## src/rtl/pool_cu_gen.sv

```systemverilog
// pool_cu_gen: generalised pooling control unit walking every KxK window with stride S over the IFM
module pool_cu_gen #(
  parameter int IFM_SIZE              = 28,
  parameter int KERNEL_SIZE           = 2,
  parameter int STRIDE                = 2,
  parameter int RD_LAT                = 1,
  parameter int OFM_SIZE              = (IFM_SIZE - KERNEL_SIZE) / STRIDE + 1,
  parameter int ADDRESS_SIZE_IFM      = $clog2(IFM_SIZE * IFM_SIZE),
  parameter int ADDRESS_SIZE_NEXT_IFM = $clog2(OFM_SIZE * OFM_SIZE)
) (
  input  logic                             clk,
  input  logic                             reset,
  input  logic                             start_from_previous,
  input  logic                             pool_mode_in,
  input  logic                             end_from_next,
  output logic                             end_to_previous,
  output logic                             ifm_enable_read,
  output logic [ADDRESS_SIZE_IFM-1:0]      ifm_address_read,
  output logic                             pool_first,
  output logic                             pool_last,
  output logic                             pool_mode,
  output logic                             ifm_enable_write_next,
  output logic [ADDRESS_SIZE_NEXT_IFM-1:0] ifm_address_write_next,
  output logic                             start_to_next,
  output logic                             ifm_sel_next
);
  localparam int AW = ADDRESS_SIZE_IFM;
  localparam int NW = ADDRESS_SIZE_NEXT_IFM;
  localparam int CW = $clog2(IFM_SIZE + 1);
  localparam logic [CW-1:0] KMAX = CW'(KERNEL_SIZE - 1);
  localparam logic [CW-1:0] OMAX = CW'(OFM_SIZE - 1);
  localparam logic [AW-1:0] ROW_STEP = AW'(IFM_SIZE);
  localparam logic [AW-1:0] OY_STEP = AW'(STRIDE * IFM_SIZE);
  localparam logic [AW-1:0] OX_STEP = AW'(STRIDE);
  localparam logic [NW-1:0] WMAX = NW'(OFM_SIZE * OFM_SIZE - 1);
  localparam logic [2:0] DMAX = 3'(RD_LAT);

  typedef enum logic [1:0] {IDLE, READ, DRAIN, HOLD} state_t;

  state_t state;
  logic [CW-1:0] kx, ky, ox, oy;
  logic [AW-1:0] oy_row, ky_row, ox_col;
  logic [2:0] dcnt;
  logic pending;
  logic [RD_LAT-1:0] first_sr, last_sr;
  logic k_end, win_end, row_end, frame_end;

  assign k_end     = kx == KMAX;
  assign win_end   = k_end && ky == KMAX;
  assign row_end   = win_end && ox == OMAX;
  assign frame_end = row_end && oy == OMAX;

  // row/column bases are kept as running sums so the address is a plain add
  assign ifm_address_read = oy_row + ky_row + ox_col + AW'(kx);
  assign pool_first       = first_sr[RD_LAT-1];
  assign pool_last        = last_sr[RD_LAT-1];

  // frame sequencing, window walk, drain timing and next-layer handoff
  always_ff @(posedge clk or negedge reset) begin
    if (!reset) begin
      state           <= IDLE;
      kx              <= '0;
      ky              <= '0;
      ox              <= '0;
      oy              <= '0;
      oy_row          <= '0;
      ky_row          <= '0;
      ox_col          <= '0;
      dcnt            <= '0;
      pending         <= 1'b0;
      pool_mode       <= 1'b0;
      ifm_enable_read <= 1'b0;
      end_to_previous <= 1'b1;
      start_to_next   <= 1'b0;
      ifm_sel_next    <= 1'b0;
    end else begin
      start_to_next <= pending && end_from_next;
      if (start_to_next) ifm_sel_next <= !ifm_sel_next;
      if (pending && end_from_next) pending <= 1'b0;
      case (state)
        IDLE: if (start_from_previous) begin
          state <= pending ? HOLD : READ;
          if (!pending) begin
            ifm_enable_read <= 1'b1;
            end_to_previous <= 1'b0;
            pool_mode       <= pool_mode_in;
          end
        end
        HOLD: if (!pending) begin
          state           <= READ;
          ifm_enable_read <= 1'b1;
          end_to_previous <= 1'b0;
          pool_mode       <= pool_mode_in;
        end
        READ: begin
          kx <= k_end ? '0 : kx + 1'b1;
          if (k_end) ky <= ky == KMAX ? '0 : ky + 1'b1;
          if (k_end) ky_row <= ky == KMAX ? '0 : ky_row + ROW_STEP;
          if (win_end) ox <= ox == OMAX ? '0 : ox + 1'b1;
          if (win_end) ox_col <= ox == OMAX ? '0 : ox_col + OX_STEP;
          if (row_end) oy <= oy == OMAX ? '0 : oy + 1'b1;
          if (row_end) oy_row <= oy == OMAX ? '0 : oy_row + OY_STEP;
          if (frame_end) begin
            state           <= DRAIN;
            ifm_enable_read <= 1'b0;
            end_to_previous <= 1'b1;
          end
        end
        DRAIN: begin
          dcnt <= dcnt == DMAX ? '0 : dcnt + 1'b1;
          if (dcnt == DMAX) begin
            pending <= 1'b1;
            state   <= IDLE;
          end
        end
        default: state <= IDLE;
      endcase
    end
  end

  // window strobes follow the read data through the memory latency; write one cycle later
  always_ff @(posedge clk or negedge reset) begin
    if (!reset) begin
      first_sr               <= '0;
      last_sr                <= '0;
      ifm_enable_write_next  <= 1'b0;
      ifm_address_write_next <= '0;
    end else begin
      first_sr               <= RD_LAT'({first_sr, state == READ && kx == '0 && ky == '0});
      last_sr                <= RD_LAT'({last_sr, state == READ && win_end});
      ifm_enable_write_next  <= last_sr[RD_LAT-1];
      if (ifm_enable_write_next)
        ifm_address_write_next <= ifm_address_write_next == WMAX ? '0 : ifm_address_write_next + 1'b1;
    end
  end
endmodule

```

## config.mk

```make
export PLATFORM = ihp-sg13g2
export DESIGN_NAME = pool_cu_gen
export DESIGN_NICKNAME = d
export VERILOG_FILES = /design/src/rtl/pool_cu_gen.sv
export SDC_FILE = /design/constraint.sdc
export NUM_CORES = 1
export LEC_CHECK = 0
export BUFFER_PORTS_ARGS = -buffer_cell sg13g2_buf_2
export CORE_AREA = 20 20 117 215
export DETAILED_ROUTE_END_ITERATION = 10
export DIE_AREA = 0 0 137 235
export SETUP_SLACK_MARGIN = 0.3
export SKIP_CTS_REPAIR_TIMING = 1
export SYNTH_ARGS = -nofsm -noshare
export SYNTH_HDL_FRONTEND = slang
export SYNTH_SLANG_ARGS = --single-unit
```

## constraint.sdc

```tcl
create_clock -name clk -period 4.22 [get_ports clk]
set_input_delay 0.633 -clock clk [delete_from_list [all_inputs] [get_ports clk]]
set_output_delay 0.633 -clock clk [all_outputs]
set_load 0.02 [all_outputs]
```

* Yosys cells after proc, flatten, opt, wreduce, memory -nomap -nowiden
Index checks and enable logic that the tools add are counted.
** Operators by class
- Add/sub/neg operators :: 12
- Equal/unequal tests :: 13
- Muxes and demuxes :: 29
- Reductions and logical operators :: 19
** Operators by type and width (count)
- $mux W10 :: 3
- $add A10 B10 Y10 :: 2
- $add A5 B1 Y5 const B :: 4
- $mux W5 :: 4
- $mux W1 :: 11
- $add A10 B2 Y10 const B :: 1
- $add A10 B5 Y10 :: 1
- $add A10 B5 Y10 const B :: 1
- $add A10 B6 Y10 const B :: 1
- $eq A5 B1 Y1 const B :: 2
- $eq A5 B4 Y1 const B :: 2
- $logic_not A5 Y1 :: 2
- $mux W2 :: 5
- $add A8 B1 Y8 const B :: 1
- $eq A8 B8 Y1 const B :: 1
- $mux W8 :: 1
- $ne A2 B2 Y1 const B :: 4
- $pmux W2 S4 :: 1
- $reduce_and A2 Y1 :: 4
- $logic_and A1 B1 Y1 :: 7
- $pmux W1 S3 :: 2
- $eq A2 B2 Y1 const B :: 2
- $reduce_and A4 Y1 :: 1
- $add A3 B1 Y3 const B :: 1
- other kinds (9) :: 9
** Word-level totals
- Flip-flop bits (word level) :: 72
- Bits of input ports :: 5
- Output and inout bits :: 26
- Word-level logic and storage cells :: 92

* Longest topological paths before layout
Gate-level depths: netlist (run 1).
- Depth after elaboration :: 6
- Depth in mapped cells :: 13
- Gate-level depth less buffers :: 9

* Worst setup path before layout (run 1)
Ideal clock, no wire load.
- Path type :: register to output
- Start point :: register oy_row[3]
- End point :: output ifm_address_read[8]
- Data arrival time :: 1.445 ns
- Data required time :: 3.587 ns
- Setup slack :: 2.142 ns
- Cell stages (with the launch flop) :: 10
- Buffers on the path :: 1
- Cells stage by stage :: dfrbpq_1 > buf_16 > xnor2_1 > xnor2_1 > xnor2_1 > o21ai_1 > a221oi_1 > nor2_2 > a221oi_1 > xnor2_1
** Between the ends
- Longest elaborated chain between the ends :: 3
** Ends and longest elaborated chain
- start: declaration :: RTL line 42 : logic [AW-1:0] oy_row, ky_row, ox_col;
- start signal: assignment :: RTL line 102 : if (row_end) oy_row <= oy == OMAX ? '0 : oy_row + OY_STEP;
- $add A10 B10 Y10 (2 in series) :: RTL line 54 : assign ifm_address_read = oy_row + ky_row + ox_col + AW'(kx);
- $add A10 B5 Y10 :: RTL line 54
- end: declaration :: RTL line 18 : output logic [ADDRESS_SIZE_IFM-1:0] ifm_address_read,
No other way between the ends.

* Final worst setup path (run 1)
- Start point :: register oy_row[5]
- End point :: output ifm_address_read[9]
The elaborated chain is that of the path after synthesis.

==> metrics.md, run 1 <==
| Metric | Value |
|---|---|
| DRT Pass-1 Iters | 4 |
| Die height | 235 um |
| Die area | 32200 um2 |
| Synth Register Bits | 66 |
| Finished Cell Area | 7991 um2 |
| Area contributors post-synth | dfrbpq_1, xnor2_1, o21ai_1 |
| Critical path type | reg2out |
| Syn Nets | 470 |
| Final GP Congestion | 0.5102 |
| Setup Skew | 0.009950 ns |
| Setup_tns | 0 ns |
| Post-route ant nets | 0 |
| Internal power | 0.001944 W |
| CP endpoint kind | output pin |
| Hold Worst Slack | 0.2051 ns |
| DR iter-0 viols | 215 |
| Aggregate global routing overflow | 0 |
| Largest net degree at the start of global routing | 17 |
| Width of the die | 137 um |
| Sequential Power Share | 42.2% |
| Logic pwr share | 28.5% |
| FF-to-FF Start | ky[2] |
| Worst setup path startpoint | oy_row[5] |
| Max-fanout violation count | 1 |
| Startpoint types | register |
| Pleak | 691.7 nW |
| Endpoints failing hold | 0 |
| Slew at the pin closest to its max-slew limit | 0.5277 ns |
| Most common cell after layout, fill and taps aside | dfrbpq_1 |
| Sw Share | 29.43% |
| Reg-to-reg setup timing slack | 2.36 ns |
| Final Worst Setup Slack | 1.568 ns |
| Req. time, crit path | 3.59 ns |
| Vias per inst | 6.374 |
| CTS tree | built |
| Outcome | finished with violations |
| Placed Instance Area | 7165 um2 |
| Cell Pwr Density | 344.9 nW/um2 |
| Reg2reg path depth | 9 |
| H-tree lvl count | 4 |
| Layout area overhead | 10.10% |
| First-pass GRT wire length | 19250 um |
| Yosys warns | 1 |
| I/O Buffers | 30 |
| Cts bufs inserted | 17 |
| I/O pins | 31 |
| Clk root buf | buf_8 |
| Slew Limit Fails | 0 |
| Period minus WS final | 2.652 ns |
| Most frequent cells in the layout | dfrbpq_1, o21ai_1, nand2_1 |
| Routed vias | 3187 |
| Worst slew margin | 78.95% |
| Failing checks | fanout limit |
| Worst Setup EP | ifm_address_read[9] |
| WP data arrival | 2.02 ns |
| Post-synth top area share | 44.55% |
| RSZ-0062 raised after global routing | false |
| Min-Delay Path Class | reg2reg |
| Syn Area/Cell | 15.61 um2 |
| Diodes inserted | 0 |
| Critical register-to-register path endpoint | oy_row[3] |
| Psw | 0.0008111 W |
| Initial core utilization | 39.80% |
| Power after layout | 0.002756 W |
| # clock sinks | 66 |
| Number of max-cap violations | 0 |
| Dpl hpwl | 9207 um |
| Fmax | 377.1 MHz |
| Layout cell share with drive strength beyond 1 | 11.60% |
| Initial antenna violation count | 0 |
| Fin nets | 493 |
| Final WL | 12090 um |
| DP Worst Slack | 1.912 ns |
| Routed WL per cell | 24.18 um |
| Number of global-route vias before repair | 2941 |
| Setup violators final | 0 |
| Clk slew on worst S/H paths | 0.03 ns |
| Clock Tree Buf Depth | 2 |
| Syn Inst Count | 465 |
| Distinct cells, synth | 36 |
| Worst-Skew Late Latency | 0.29 ns |
| Max Fanout on Critical Path | 7 |
| Tap Count | 0 |
| Final worst-path cycle share | 62.84% |
| Overall routing resource usage | 5.408% |
| Core area | 18230 um2 |
| Peak supply drop | 5.091 mV |
| Row count | 50 |
| Seq/Total Area, Yosys | 44.55% |
| Post-synth top area cell | dfrbpq_1 |
| Synthesized area | 7258 um2 |
| Clock power share | 29.3% |
| Final routed DRC violation total | 0 |
power by group through the flow:
stage | clock (W) | sequential (W) | combinational [W]
floorplan | 0 | 0.00112 | 0.000659
global placement | 0 | 0.00116 | 0.000779
detailed placement | 0 | 0.00117 | 0.000791
CTS | 0.000820 | 0.00116 | 0.000799
global route | 0.000855 | 0.00118 | 0.000869
finish | 0.000807 | 0.00116 | 0.000786
critical path, stage by stage (launching register included):
cell	delay, ns
dfrbpq_1	0.23
o21ai_1	0.22
nand2_1	0.24
mux2_1	0.18
nand4_1	0.12
a221oi_1	0.23
nor2_1	0.07
o21ai_1	0.17
xnor2_1	0.13
buf_2	0.13
cells in the mapped netlist:
| cell | instances |
|---|---|
| dfrbpq_1 | 66 |
| o21ai_1 | 58 |
| nand2_1 | 48 |
| xnor2_1 | 45 |
| nor2_1 | 37 |
| buf_1 | 26 |
| a21oi_1 | 25 |
| and2_1 | 17 |
| nand3_1 | 17 |
| xor2_1 | 15 |
| buf_2 | 12 |
| inv_1 | 11 |
| nand2b_1 | 11 |
| nor3_1 | 11 |
| nand4_1 | 10 |
| nor2b_1 | 9 |
| a21o_1 | 7 |
| a221oi_1 | 6 |
| mux2_1 | 4 |
| buf_16 | 3 |
| nor4_1 | 3 |
| or2_1 | 3 |
| a22oi_1 | 2 |
| and3_1 | 2 |
| and3_2 | 2 |
| and4_1 | 2 |
| buf_8 | 2 |
| nand2_2 | 2 |
| nor2_2 | 2 |
| buf_4 | 1 |
| inv_2 | 1 |
| inv_4 | 1 |
| nor2b_2 | 1 |
| nor4_2 | 1 |
| or2_2 | 1 |
| or3_1 | 1 |
final cells by class:
cell class / count / area [um2]
timing repair buffer: 48 / 402.8
sequential: 66 / 3233
multi-input combinational: 342 / 3451
inverter: 13 / 78.02
fill: 1078 / 10240
clock buffer: 17 / 749.3
clock inverter: 14 / 76.20
per-stage QoR:
| step | util (%) | instances |
|---|---|---|
| floorplan | - | 465 |
| global placement | 39.29 | 469 |
| detailed placement | 39.29 | 469 |
| CTS | 43.82 | 500 |
| global route | 43.82 | 500 |
| finish | 43.82 | 500 |
state kept, by name, summed over array words and instances, names as in the netlist:
register / flops
end_to_previous: 1
ifm_enable_read: 1
ky_row: 8
ox_col: 9
pool_first: 1
kx: 5
dcnt: 3
ifm_sel_next: 1
pending: 1
state: 2
pool_mode: 1
ox: 5
ky: 5
ifm_enable_write_next: 1
oy: 5
oy_row: 7
pool_last: 1
ifm_address_write_next: 8
start_to_next: 1
worst min path at each step:
stage                          from                     to  slack [ns]  depth (start not counted)
final                     pool_last  ifm_enable_write_next        0.21                          0
after detailed placement  pool_last  ifm_enable_write_next        0.20                          0
after CTS                 pool_last  ifm_enable_write_next        0.21                          0
after global routing      pool_last  ifm_enable_write_next        0.22                          0
after floorplan           pool_last  ifm_enable_write_next        0.25                          0
after global placement    pool_last  ifm_enable_write_next        0.20                          0
per-layer routing:
layer	track usage (%)	routed length, um	vias to the layer above
Metal1	-	-	1668
Metal2	16.67	7162	1432
Metal3	6.408	4328	87
Metal4	0.01467	597	0
Metal5	0	0	-
cells by family (layout without fill, tap and decap cells):
family	Yosys count	in the layout	share of synthesized area, %
buffers and inverters	57	92	7.900
muxes	4	4	1.000
xor gates and xnor gates	60	60	12.00
and+or+nand+nor	180	180	21.45
DFF	66	66	44.55
AOI/OAI and AO/OA	98	98	13.10
No activity file was read; power rests on OpenSTA's default activity.
==> inputs of run 2 (changes only) <==
--- a/config.mk
+++ b/config.mk
@@ -5,10 +5,11 @@
 export SDC_FILE = /design/constraint.sdc
 export NUM_CORES = 1
 export LEC_CHECK = 0
+export ABC_AREA = 1
 export BUFFER_PORTS_ARGS = -buffer_cell sg13g2_buf_2
-export CORE_AREA = 20 20 117 215
+export CORE_AREA = 20 20 111 203
 export DETAILED_ROUTE_END_ITERATION = 10
-export DIE_AREA = 0 0 137 235
+export DIE_AREA = 0 0 131 223
 export SETUP_SLACK_MARGIN = 0.3
 export SKIP_CTS_REPAIR_TIMING = 1
 export SYNTH_ARGS = -nofsm -noshare
==> constraint.sdc (replaced) <==
create_clock -name clk -period 2.75 [get_ports clk]
set_input_delay 0.4125 -clock clk [delete_from_list [all_inputs] [get_ports clk]]
set_output_delay 0.4125 -clock clk [all_outputs]
set_load 0.02 [all_outputs]
==> run 2 against run 1 <==
The run still ends with fanout limit unresolved. Power shrank 7.8%. Clock skew shrank 0.0050 ns. Final cell count is the same. Clock power grew 54%. Setup slack lost 1.2 ns. Area after synthesis shrank 12%. Register-to-register slack lost 1.5 ns. Non-clock buffer count grew 4. Via count shrank 11%. Critical endpoint unchanged. Largest power group unchanged. Highest routed layer unchanged.
==> metrics.md, run 2 <==
| Metric | Value |
|---|---|
| Cts bufs inserted | 17 (unchanged) |
| Number of max-cap violations | 0 (unchanged) |
| Biggest register | ox_col (unchanged) |
| Max Fanout on Critical Path | 4 (was 7) |
| Critical path type | reg2out (unchanged) |
| Dpl hpwl | 8333 um (was 9207 um) |
| CP max stage cell | dfrbpq_2 (was nand2_1) |
| Synth Register Bits | 66 (unchanged) |
| Fmax | 427.4 MHz |
| Final GP Congestion | 0.4739 (was 0.5102) |
| RSZ-0062 raised after global routing | true (was false) |
| First-pass GRT wire length | 17170 um (was 19250 um) |
| Slew Limit Fails | 0 (unchanged) |
| Vias per inst | 5.652 (was 6.374) |
| Sw Share | 14.60% (was 29.43%) |
| Core area | 16120 um2 (was 18230 um2) |
| Diodes inserted | 0 (unchanged) |
| Tap Count | 0 (unchanged) |
| Max incr delay on CP | 0.21 ns (was 0.24 ns) |
| Aggregate global routing overflow | 0 (unchanged) |
| Die height | 223 um (was 235 um) |
| Clock power share | 48.7% (was 29.3%) |
| Syn Inst Count | 420 (was 465) |
| Most frequent cells in the layout | inv_1, dfrbpq_1, nand2_1 (was dfrbpq_1, o21ai_1, nand2_1) |
| Power after layout | 0.002542 W (was 0.002756 W) |
| Worst-Skew Late Latency | 0.29 ns (about the same) |
| DRT Pass-1 Iters | 4 (unchanged) |
| Layout cell share with drive strength beyond 1 | 14.00% (was 11.60%) |
| Peak supply drop | 2.781 mV (was 5.091 mV) |
| Fin cells | 500 (unchanged) |
| Hold Worst Slack | 0.2053 ns (was 0.2051 ns) |
| Initial antenna violation count | 0 (unchanged) |
| Fin nets | 493 (unchanged) |
| Width of the die | 131 um (was 137 um) |
| I/O Buffers | 30 (unchanged) |
| Row count | 47 (was 50) |
| Clock Tree Buf Depth | 2 (unchanged) |
| Number of global-route vias before repair | 2742 (was 2941) |
| Cell Pwr Density | 331.6 nW/um2 (was 344.9 nW/um2) |
| Final routed DRC violation total | 0 (unchanged) |
| Post-route ant nets | 0 (unchanged) |
| Clk root buf | buf_8 (unchanged) |
| Syn Nets | 425 (was 470) |
| Yosys warns | 1 (unchanged) |
| Worst slew margin | 82.41% (was 78.95%) |
| Max reg flops | 9 (unchanged) |
| Endpoints failing hold | 0 (unchanged) |
| Sequential Area | 3241 um2 (was 3233 um2) |
| Footprint of the multi-input gates | 2787 um2 (was 3451 um2) |
| Req. time, crit path | 2.34 ns (was 3.59 ns) |
| Overall routing resource usage | 5.333% (was 5.408%) |
| Failing checks | fanout limit (unchanged) |
| Startpoint types | register (unchanged) |
| Initial core utilization | 39.66% (was 39.80%) |
| Sequential Power Share | 50.4% (was 42.2%) |
| Distinct cells, synth | 27 (was 36) |
| Routed vias | 2826 (was 3187) |
| Setup violators final | 0 (unchanged) |
| Largest regs | ox_col: 9 flops, ifm_address_write_next: 8 flops, ky_row: 8 flops (unchanged) |
| Internal power | 0.002170 W (was 0.001944 W) |
| Period minus WS final | 2.340 ns |
| Routed WL per cell | 21.36 um (was 24.18 um) |
| CP endpoint kind | output pin (unchanged) |
| Logic pwr share | 0.9% (was 28.5%) |
| Seq/Total Area, Yosys | 50.58% (was 44.55%) |
| Layout area overhead | 19.93% (was 10.10%) |
| # clock sinks | 66 (unchanged) |
| Setup_tns | 0 ns (unchanged) |
| Die area | 29210 um2 (was 32200 um2) |
| DR iter-0 viols | 136 (was 215) |
| Crit-path leading delay family | simple AND/OR/NAND/NOR gates (was compound AO/OA/AOI/OAI gates) |
| H-tree lvl count | 4 (unchanged) |
| Slew at the pin closest to its max-slew limit | 0.4410 ns (was 0.5277 ns) |
| WP data arrival | 1.93 ns (was 2.02 ns) |
| Final worst-path cycle share | 85.09% |
| Final WL | 10680 um (was 12090 um) |
| Crit-path cells | inv_4, nand2_2, nand3_1, nand2_2, xnor2_1, xnor2_1, xnor2_1, o21ai_1, nand2_1, nand2_2, nand2_2, nand2_2, nand2_2, nand2_2, nand2_2, nand3_1, nand2_2, buf_8 (was o21ai_1, nand2_1, mux2_1, nand4_1, a221oi_1, nor2_1, o21ai_1, xnor2_1, buf_2) |
| Most common cell after layout, fill and taps aside | inv_1 (was dfrbpq_1) |
| Main flop type after synthesis | dfrbpq_1 (unchanged) |
| Dpl cells | 462 (was 469) |
| Setup Skew | 0.004974 ns (was 0.009950 ns) |
| Fillers | 944 (was 1078) |
| Count leader, synth | dfrbpq_1 (unchanged) |
| Post-synth top area cell | dfrbpq_1 (unchanged) |
| Outcome | finished with violations (unchanged) |
| Pleak | 573.6 nW (was 691.7 nW) |
| Clk slew on worst S/H paths | 0.03 ns (about the same) |
| Psw | 0.0003711 W (was 0.0008111 W) |
| CTS tree | built (unchanged) |
| Fin util | 47.56% (was 43.82%) |
| Min-Delay Path Class | reg2reg (unchanged) |
| Max-fanout violation count | 1 (unchanged) |
| Synthesized area | 6392 um2 (was 7258 um2) |
| Crit path top cell by count | nand2_2 (was o21ai_1) |
| Largest net degree at the start of global routing | 17 (unchanged) |
| I/O pins | 31 (unchanged) |
| Post-synth top area share | 50.58% (was 44.55%) |
| Syn Area/Cell | 15.22 um2 (was 15.61 um2) |
| Area contributors post-synth | dfrbpq_1, xnor2_1, nand2_1 (was dfrbpq_1, xnor2_1, o21ai_1) |
| Worst path buffer plus inverter count | 2 (was 1) |
| Most instantiated cells after synthesis | dfrbpq_1, inv_1, nand2_1, nor2_1, nor3_1 (was dfrbpq_1, o21ai_1, nand2_1, xnor2_1, nor2_1) |
==> run 2: final timing paths <==
path | end | cells past startpoint | slack (ns) | startpoint
worst max register to register | ox_col[7] | 14 | 0.89 | ky[2]
min in group asynchronous | pending | 1 | 0.37 | reset
worst max-delay path | ifm_address_read[9] | 18 | 0.41 | oy_row[3]
worst min register to register | ifm_enable_write_next | 0 | 0.21 | pool_last
worst min-delay path | ifm_enable_write_next | 0 | 0.21 | pool_last
max in group asynchronous | oy_row[9] | 4 | 1.64 | reset
==> run 2: logic make-up after synthesis <==
group,Yosys count,synth area share (%)
flip-flops,66,50.58
XOR/XNOR,51,11.58
AO/OA/AOI/OAI,51,7.323
buffers and inverters,68,6.018
multiplexers,1,0.2839
AND/OR/NAND/NOR,183,24.21
==> run 2: per-stage QoR <==
step	worst slack, ns	cell area [um2]
global route	0.2084	7666
finish	0.4101	7666
detailed placement	0.6303	6751
global placement	0.6812	6751
floorplan	0.8614	6392
CTS	0.3155	7577
==> run 2: final cells by class <==
| type | instances | share of cell area (%) |
|---|---|---|
| clock buffer | 17 | 9.775 |
| clock inverter | 14 | 0.9941 |
| multi-input combinational | 286 | 36.36 |
| inverter | 65 | 4.757 |
| sequential | 66 | 42.27 |
| timing repair buffer | 52 | 5.846 |
==> run 2: power groups by stage <==
stage	combinational [W]	clock, W	sequential [W]
floorplan	0.00000202	0	0.00129
global placement	0.0000241	0	0.00129
detailed placement	0.0000249	0	0.00129
CTS	0.0000250	0.00125	0.00128
global route	0.0000269	0.00130	0.00128
finish	0.0000240	0.00124	0.00128
==> run 2: routing by layer <==
metal   routed length [um]  part of all wire (%)  track usage, %
Metal4                 150                   1.4               0
Metal2                6927                    65           16.59
Metal5                   0                     0               0
Metal3                3602                    34           6.263
==> inputs of run 3 (changes only) <==
--- a/config.mk
+++ b/config.mk
@@ -5,11 +5,10 @@
 export SDC_FILE = /design/constraint.sdc
 export NUM_CORES = 1
 export LEC_CHECK = 0
-export ABC_AREA = 1
 export BUFFER_PORTS_ARGS = -buffer_cell sg13g2_buf_2
-export CORE_AREA = 20 20 111 203
+export CORE_AREA = 20 20 117 215
 export DETAILED_ROUTE_END_ITERATION = 10
-export DIE_AREA = 0 0 131 223
+export DIE_AREA = 0 0 137 235
 export SETUP_SLACK_MARGIN = 0.3
 export SKIP_CTS_REPAIR_TIMING = 1
 export SYNTH_ARGS = -nofsm -noshare
==> run 3 against run 2 <==
The run still ends with fanout limit unresolved. Register-to-register slack got worse by 0.02 ns. Power increased by 70%. Critical path depth down 9. Highest routed layer unchanged. Critical path type unchanged. First-iteration DRC count rose by 74%. Via count is 16% higher. Critical endpoint unchanged. Cell area grew 5.7%. Wire length increased by 17%.
==> metrics.md, run 3 (synthesis results as in run 1) <==
| Metric | Value |
|---|---|
| Outcome | finished with violations (unchanged) |
| Failing checks | fanout limit (unchanged) |
| Max Fanout on Critical Path | 7 (was 4) |
| Clk root buf | buf_8 (unchanged) |
| H-tree lvl count | 4 (unchanged) |
| Final Worst Setup Slack | 0.3678 ns (was 0.4101 ns) |
| Setup violators final | 0 (unchanged) |
| Final routed DRC violation total | 0 (unchanged) |
| WP data arrival | 1.97 ns (was 1.93 ns) |
| Post-route ant nets | 0 (unchanged) |
| Final GP Congestion | 0.5092 (was 0.4739) |
| Setup Skew | 0.005215 ns (was 0.004974 ns) |
| Initial core utilization | 39.80% (was 39.66%) |
| Slew at the pin closest to its max-slew limit | 0.5020 ns (was 0.4410 ns) |
| I/O pins | 31 (unchanged) |
| Cts bufs inserted | 17 (unchanged) |
| Diodes inserted | 0 (unchanged) |
| Initial antenna violation count | 0 (unchanged) |
| Largest regs | ox_col: 9 flops, ifm_address_write_next: 8 flops, ky_row: 8 flops (unchanged) |
| I/O Buffers | 30 (unchanged) |
| DRT Pass-1 Iters | 4 (unchanged) |
| Peak supply drop | 8.233 mV (was 2.781 mV) |
| DR iter-0 viols | 236 (was 136) |
| Critical path type | reg2out (unchanged) |
| Hold_sp | pool_last (unchanged) |
| Cell Pwr Density | 533.9 nW/um2 (was 331.6 nW/um2) |
| Number of global-route vias before repair | 3045 (was 2742) |
| Width of the die | 137 um (was 131 um) |
| Final WL | 12480 um (was 10680 um) |
| Layout cell share with drive strength beyond 1 | 12.67% (was 14.00%) |
| Worst slew margin | 79.98% (was 82.41%) |
| RSZ-0062 raised after global routing | true (unchanged) |
| Reg-to-reg setup timing slack | 0.87 ns (was 0.89 ns) |
| Die area | 32200 um2 (was 29210 um2) |
| Fin nets | 506 (was 493) |
| Worst-Skew Late Latency | 0.29 ns (about the same) |
| Most frequent cells in the layout | dfrbpq_1, o21ai_1, nand2_1 (was inv_1, dfrbpq_1, nand2_1) |
| Setup_tns | 0 ns (unchanged) |
| FF-to-FF Start | kx[1] (was ky[2]) |
| Fin cells | 513 (was 500) |
| Clock Tree Buf Depth | 2 (unchanged) |
| Final worst-path cycle share | 86.62% (was 85.09%) |
| Overall routing resource usage | 5.540% (was 5.333%) |
| Period minus WS final | 2.382 ns (was 2.340 ns) |
| Endpoints failing hold | 0 (unchanged) |
| Reg2reg path depth | 8 (was 14) |
| Clk slew on worst S/H paths | 0.03 ns (about the same) |
| Fmax | 419.8 MHz (was 427.4 MHz) |
| Layout area overhead | 11.67% (was 19.93%) |
| Number of max-cap violations | 0 (unchanged) |
| # clock sinks | 66 (unchanged) |
| Vias per inst | 6.396 (was 5.652) |
| Largest net degree at the start of global routing | 17 (unchanged) |
| Core area | 18230 um2 (was 16120 um2) |
| Critical register-to-register path endpoint | oy_row[3] (was ox_col[7]) |
| Most common cell after layout, fill and taps aside | dfrbpq_1 (was inv_1) |
| Row count | 50 (was 47) |
| Aggregate global routing overflow | 0 (unchanged) |
| Worst hold endpoint | ifm_enable_write_next (unchanged) |
| Dpl cells | 469 (was 462) |
| Max-fanout violation count | 1 (unchanged) |
| Startpoint types | register (unchanged) |
| Routed WL per cell | 24.33 um (was 21.36 um) |
| DP Worst Slack | 0.6642 ns (was 0.6303 ns) |
| Slew Limit Fails | 0 (unchanged) |
| CTS tree | built (unchanged) |
| Max reg flops | 9 (unchanged) |
| Tap Count | 0 (unchanged) |
| Routed vias | 3281 (was 2826) |
| Die height | 235 um (was 223 um) |
| CP endpoint kind | output pin (unchanged) |
| First-pass GRT wire length | 19850 um (was 17170 um) |
| Pleak | 682.3 nW (was 573.6 nW) |
| Biggest register | ox_col (unchanged) |
| Min-Delay Path Class | reg2reg (unchanged) |
| Req. time, crit path | 2.34 ns (about the same) |
| Dpl hpwl | 9411 um (was 8333 um) |
| Hold path depth | 0 (unchanged) |
[run 3: changes by cell type in the layout (fill, tap and decap cells not counted), moves of 5 or more]
| cell | before | now |
|---|---|---|
| nor2b_1 | 4 | 9 |
| nor2_1 | 45 | 37 |
| nor3_1 | 31 | 10 |
| nand4_1 | 1 | 10 |
| buf_1 | 21 | 30 |
| inv_1 | 77 | 25 |
| xor2_1 | 21 | 15 |
| nand2_2 | 13 | 3 |
| o21ai_1 | 22 | 58 |
| a21o_1 | 1 | 7 |
| and2_1 | 2 | 17 |
| xnor2_1 | 30 | 45 |
| a221oi_1 | 0 | 6 |
[run 3: layout make-up]
cell class / instances / area (um2)
fillers: 1099 / 10130
clock buffers: 17 / 749.3
multi-input cells: 342 / 3462
flip-flops and latches: 66 / 3241
inverters: 13 / 78.02
repair buffers: 61 / 499.0
clock inverters: 14 / 76.20
[run 3: critical path: stages, from the launching register on]
cell and delay [ns]:
dfrbpq_1 0.23, o21ai_1 0.25, nand2_2 0.14, mux2_1 0.17, nand4_1 0.14, a221oi_1 0.24, nor2_1 0.07, o21ai_1 0.17
xnor2_1 0.13, buf_2 0.12
[run 3: worst max path at each step]
stage	start	end	slack, ns
4_1_cts	oy_row[5]	ifm_address_read[9]	0.34
3_3_place_gp	oy_row[5]	ifm_address_read[9]	0.70
3_5_place_dp	oy_row[5]	ifm_address_read[9]	0.66
5_1_grt	ox_col[5]	ifm_address_read[9]	0.22
2_1_floorplan	oy_row[3]	ifm_address_read[8]	0.89
6_report	oy_row[5]	ifm_address_read[9]	0.37
[run 3: report_power, final]
| group | switching, W | total, W | internal, W |
|---|---|---|---|
| clock | 0.000354 | 0.00124 | 0.000884 |
| combinational | 0.000748 | 0.00130 | 0.000555 |
| sequential | 0.000181 | 0.00178 | 0.00160 |
[run 3: through the flow]
step	hold slack (ns)	total power [W]	utilization (%)	instance area [um2]
floorplan	0.2506	0.002732	-	7258
global placement	0.2005	0.002978	39.29	7165
detailed placement	0.2024	0.003011	39.29	7165
CTS	0.2120	0.004267	43.82	7991
global route	0.2232	0.004549	44.45	8105
finish	0.2064	0.004327	44.45	8105
[run 3: layer usage]
layer	up-vias	share of wire [%]	track usage [%]	routed length (um)
Metal4	0	6.1	0.3815	762
Metal5	-	0	0	0
Metal3	101	35	6.753	4359
Metal1	1686	-	-	-
Metal2	1494	59	16.45	7360
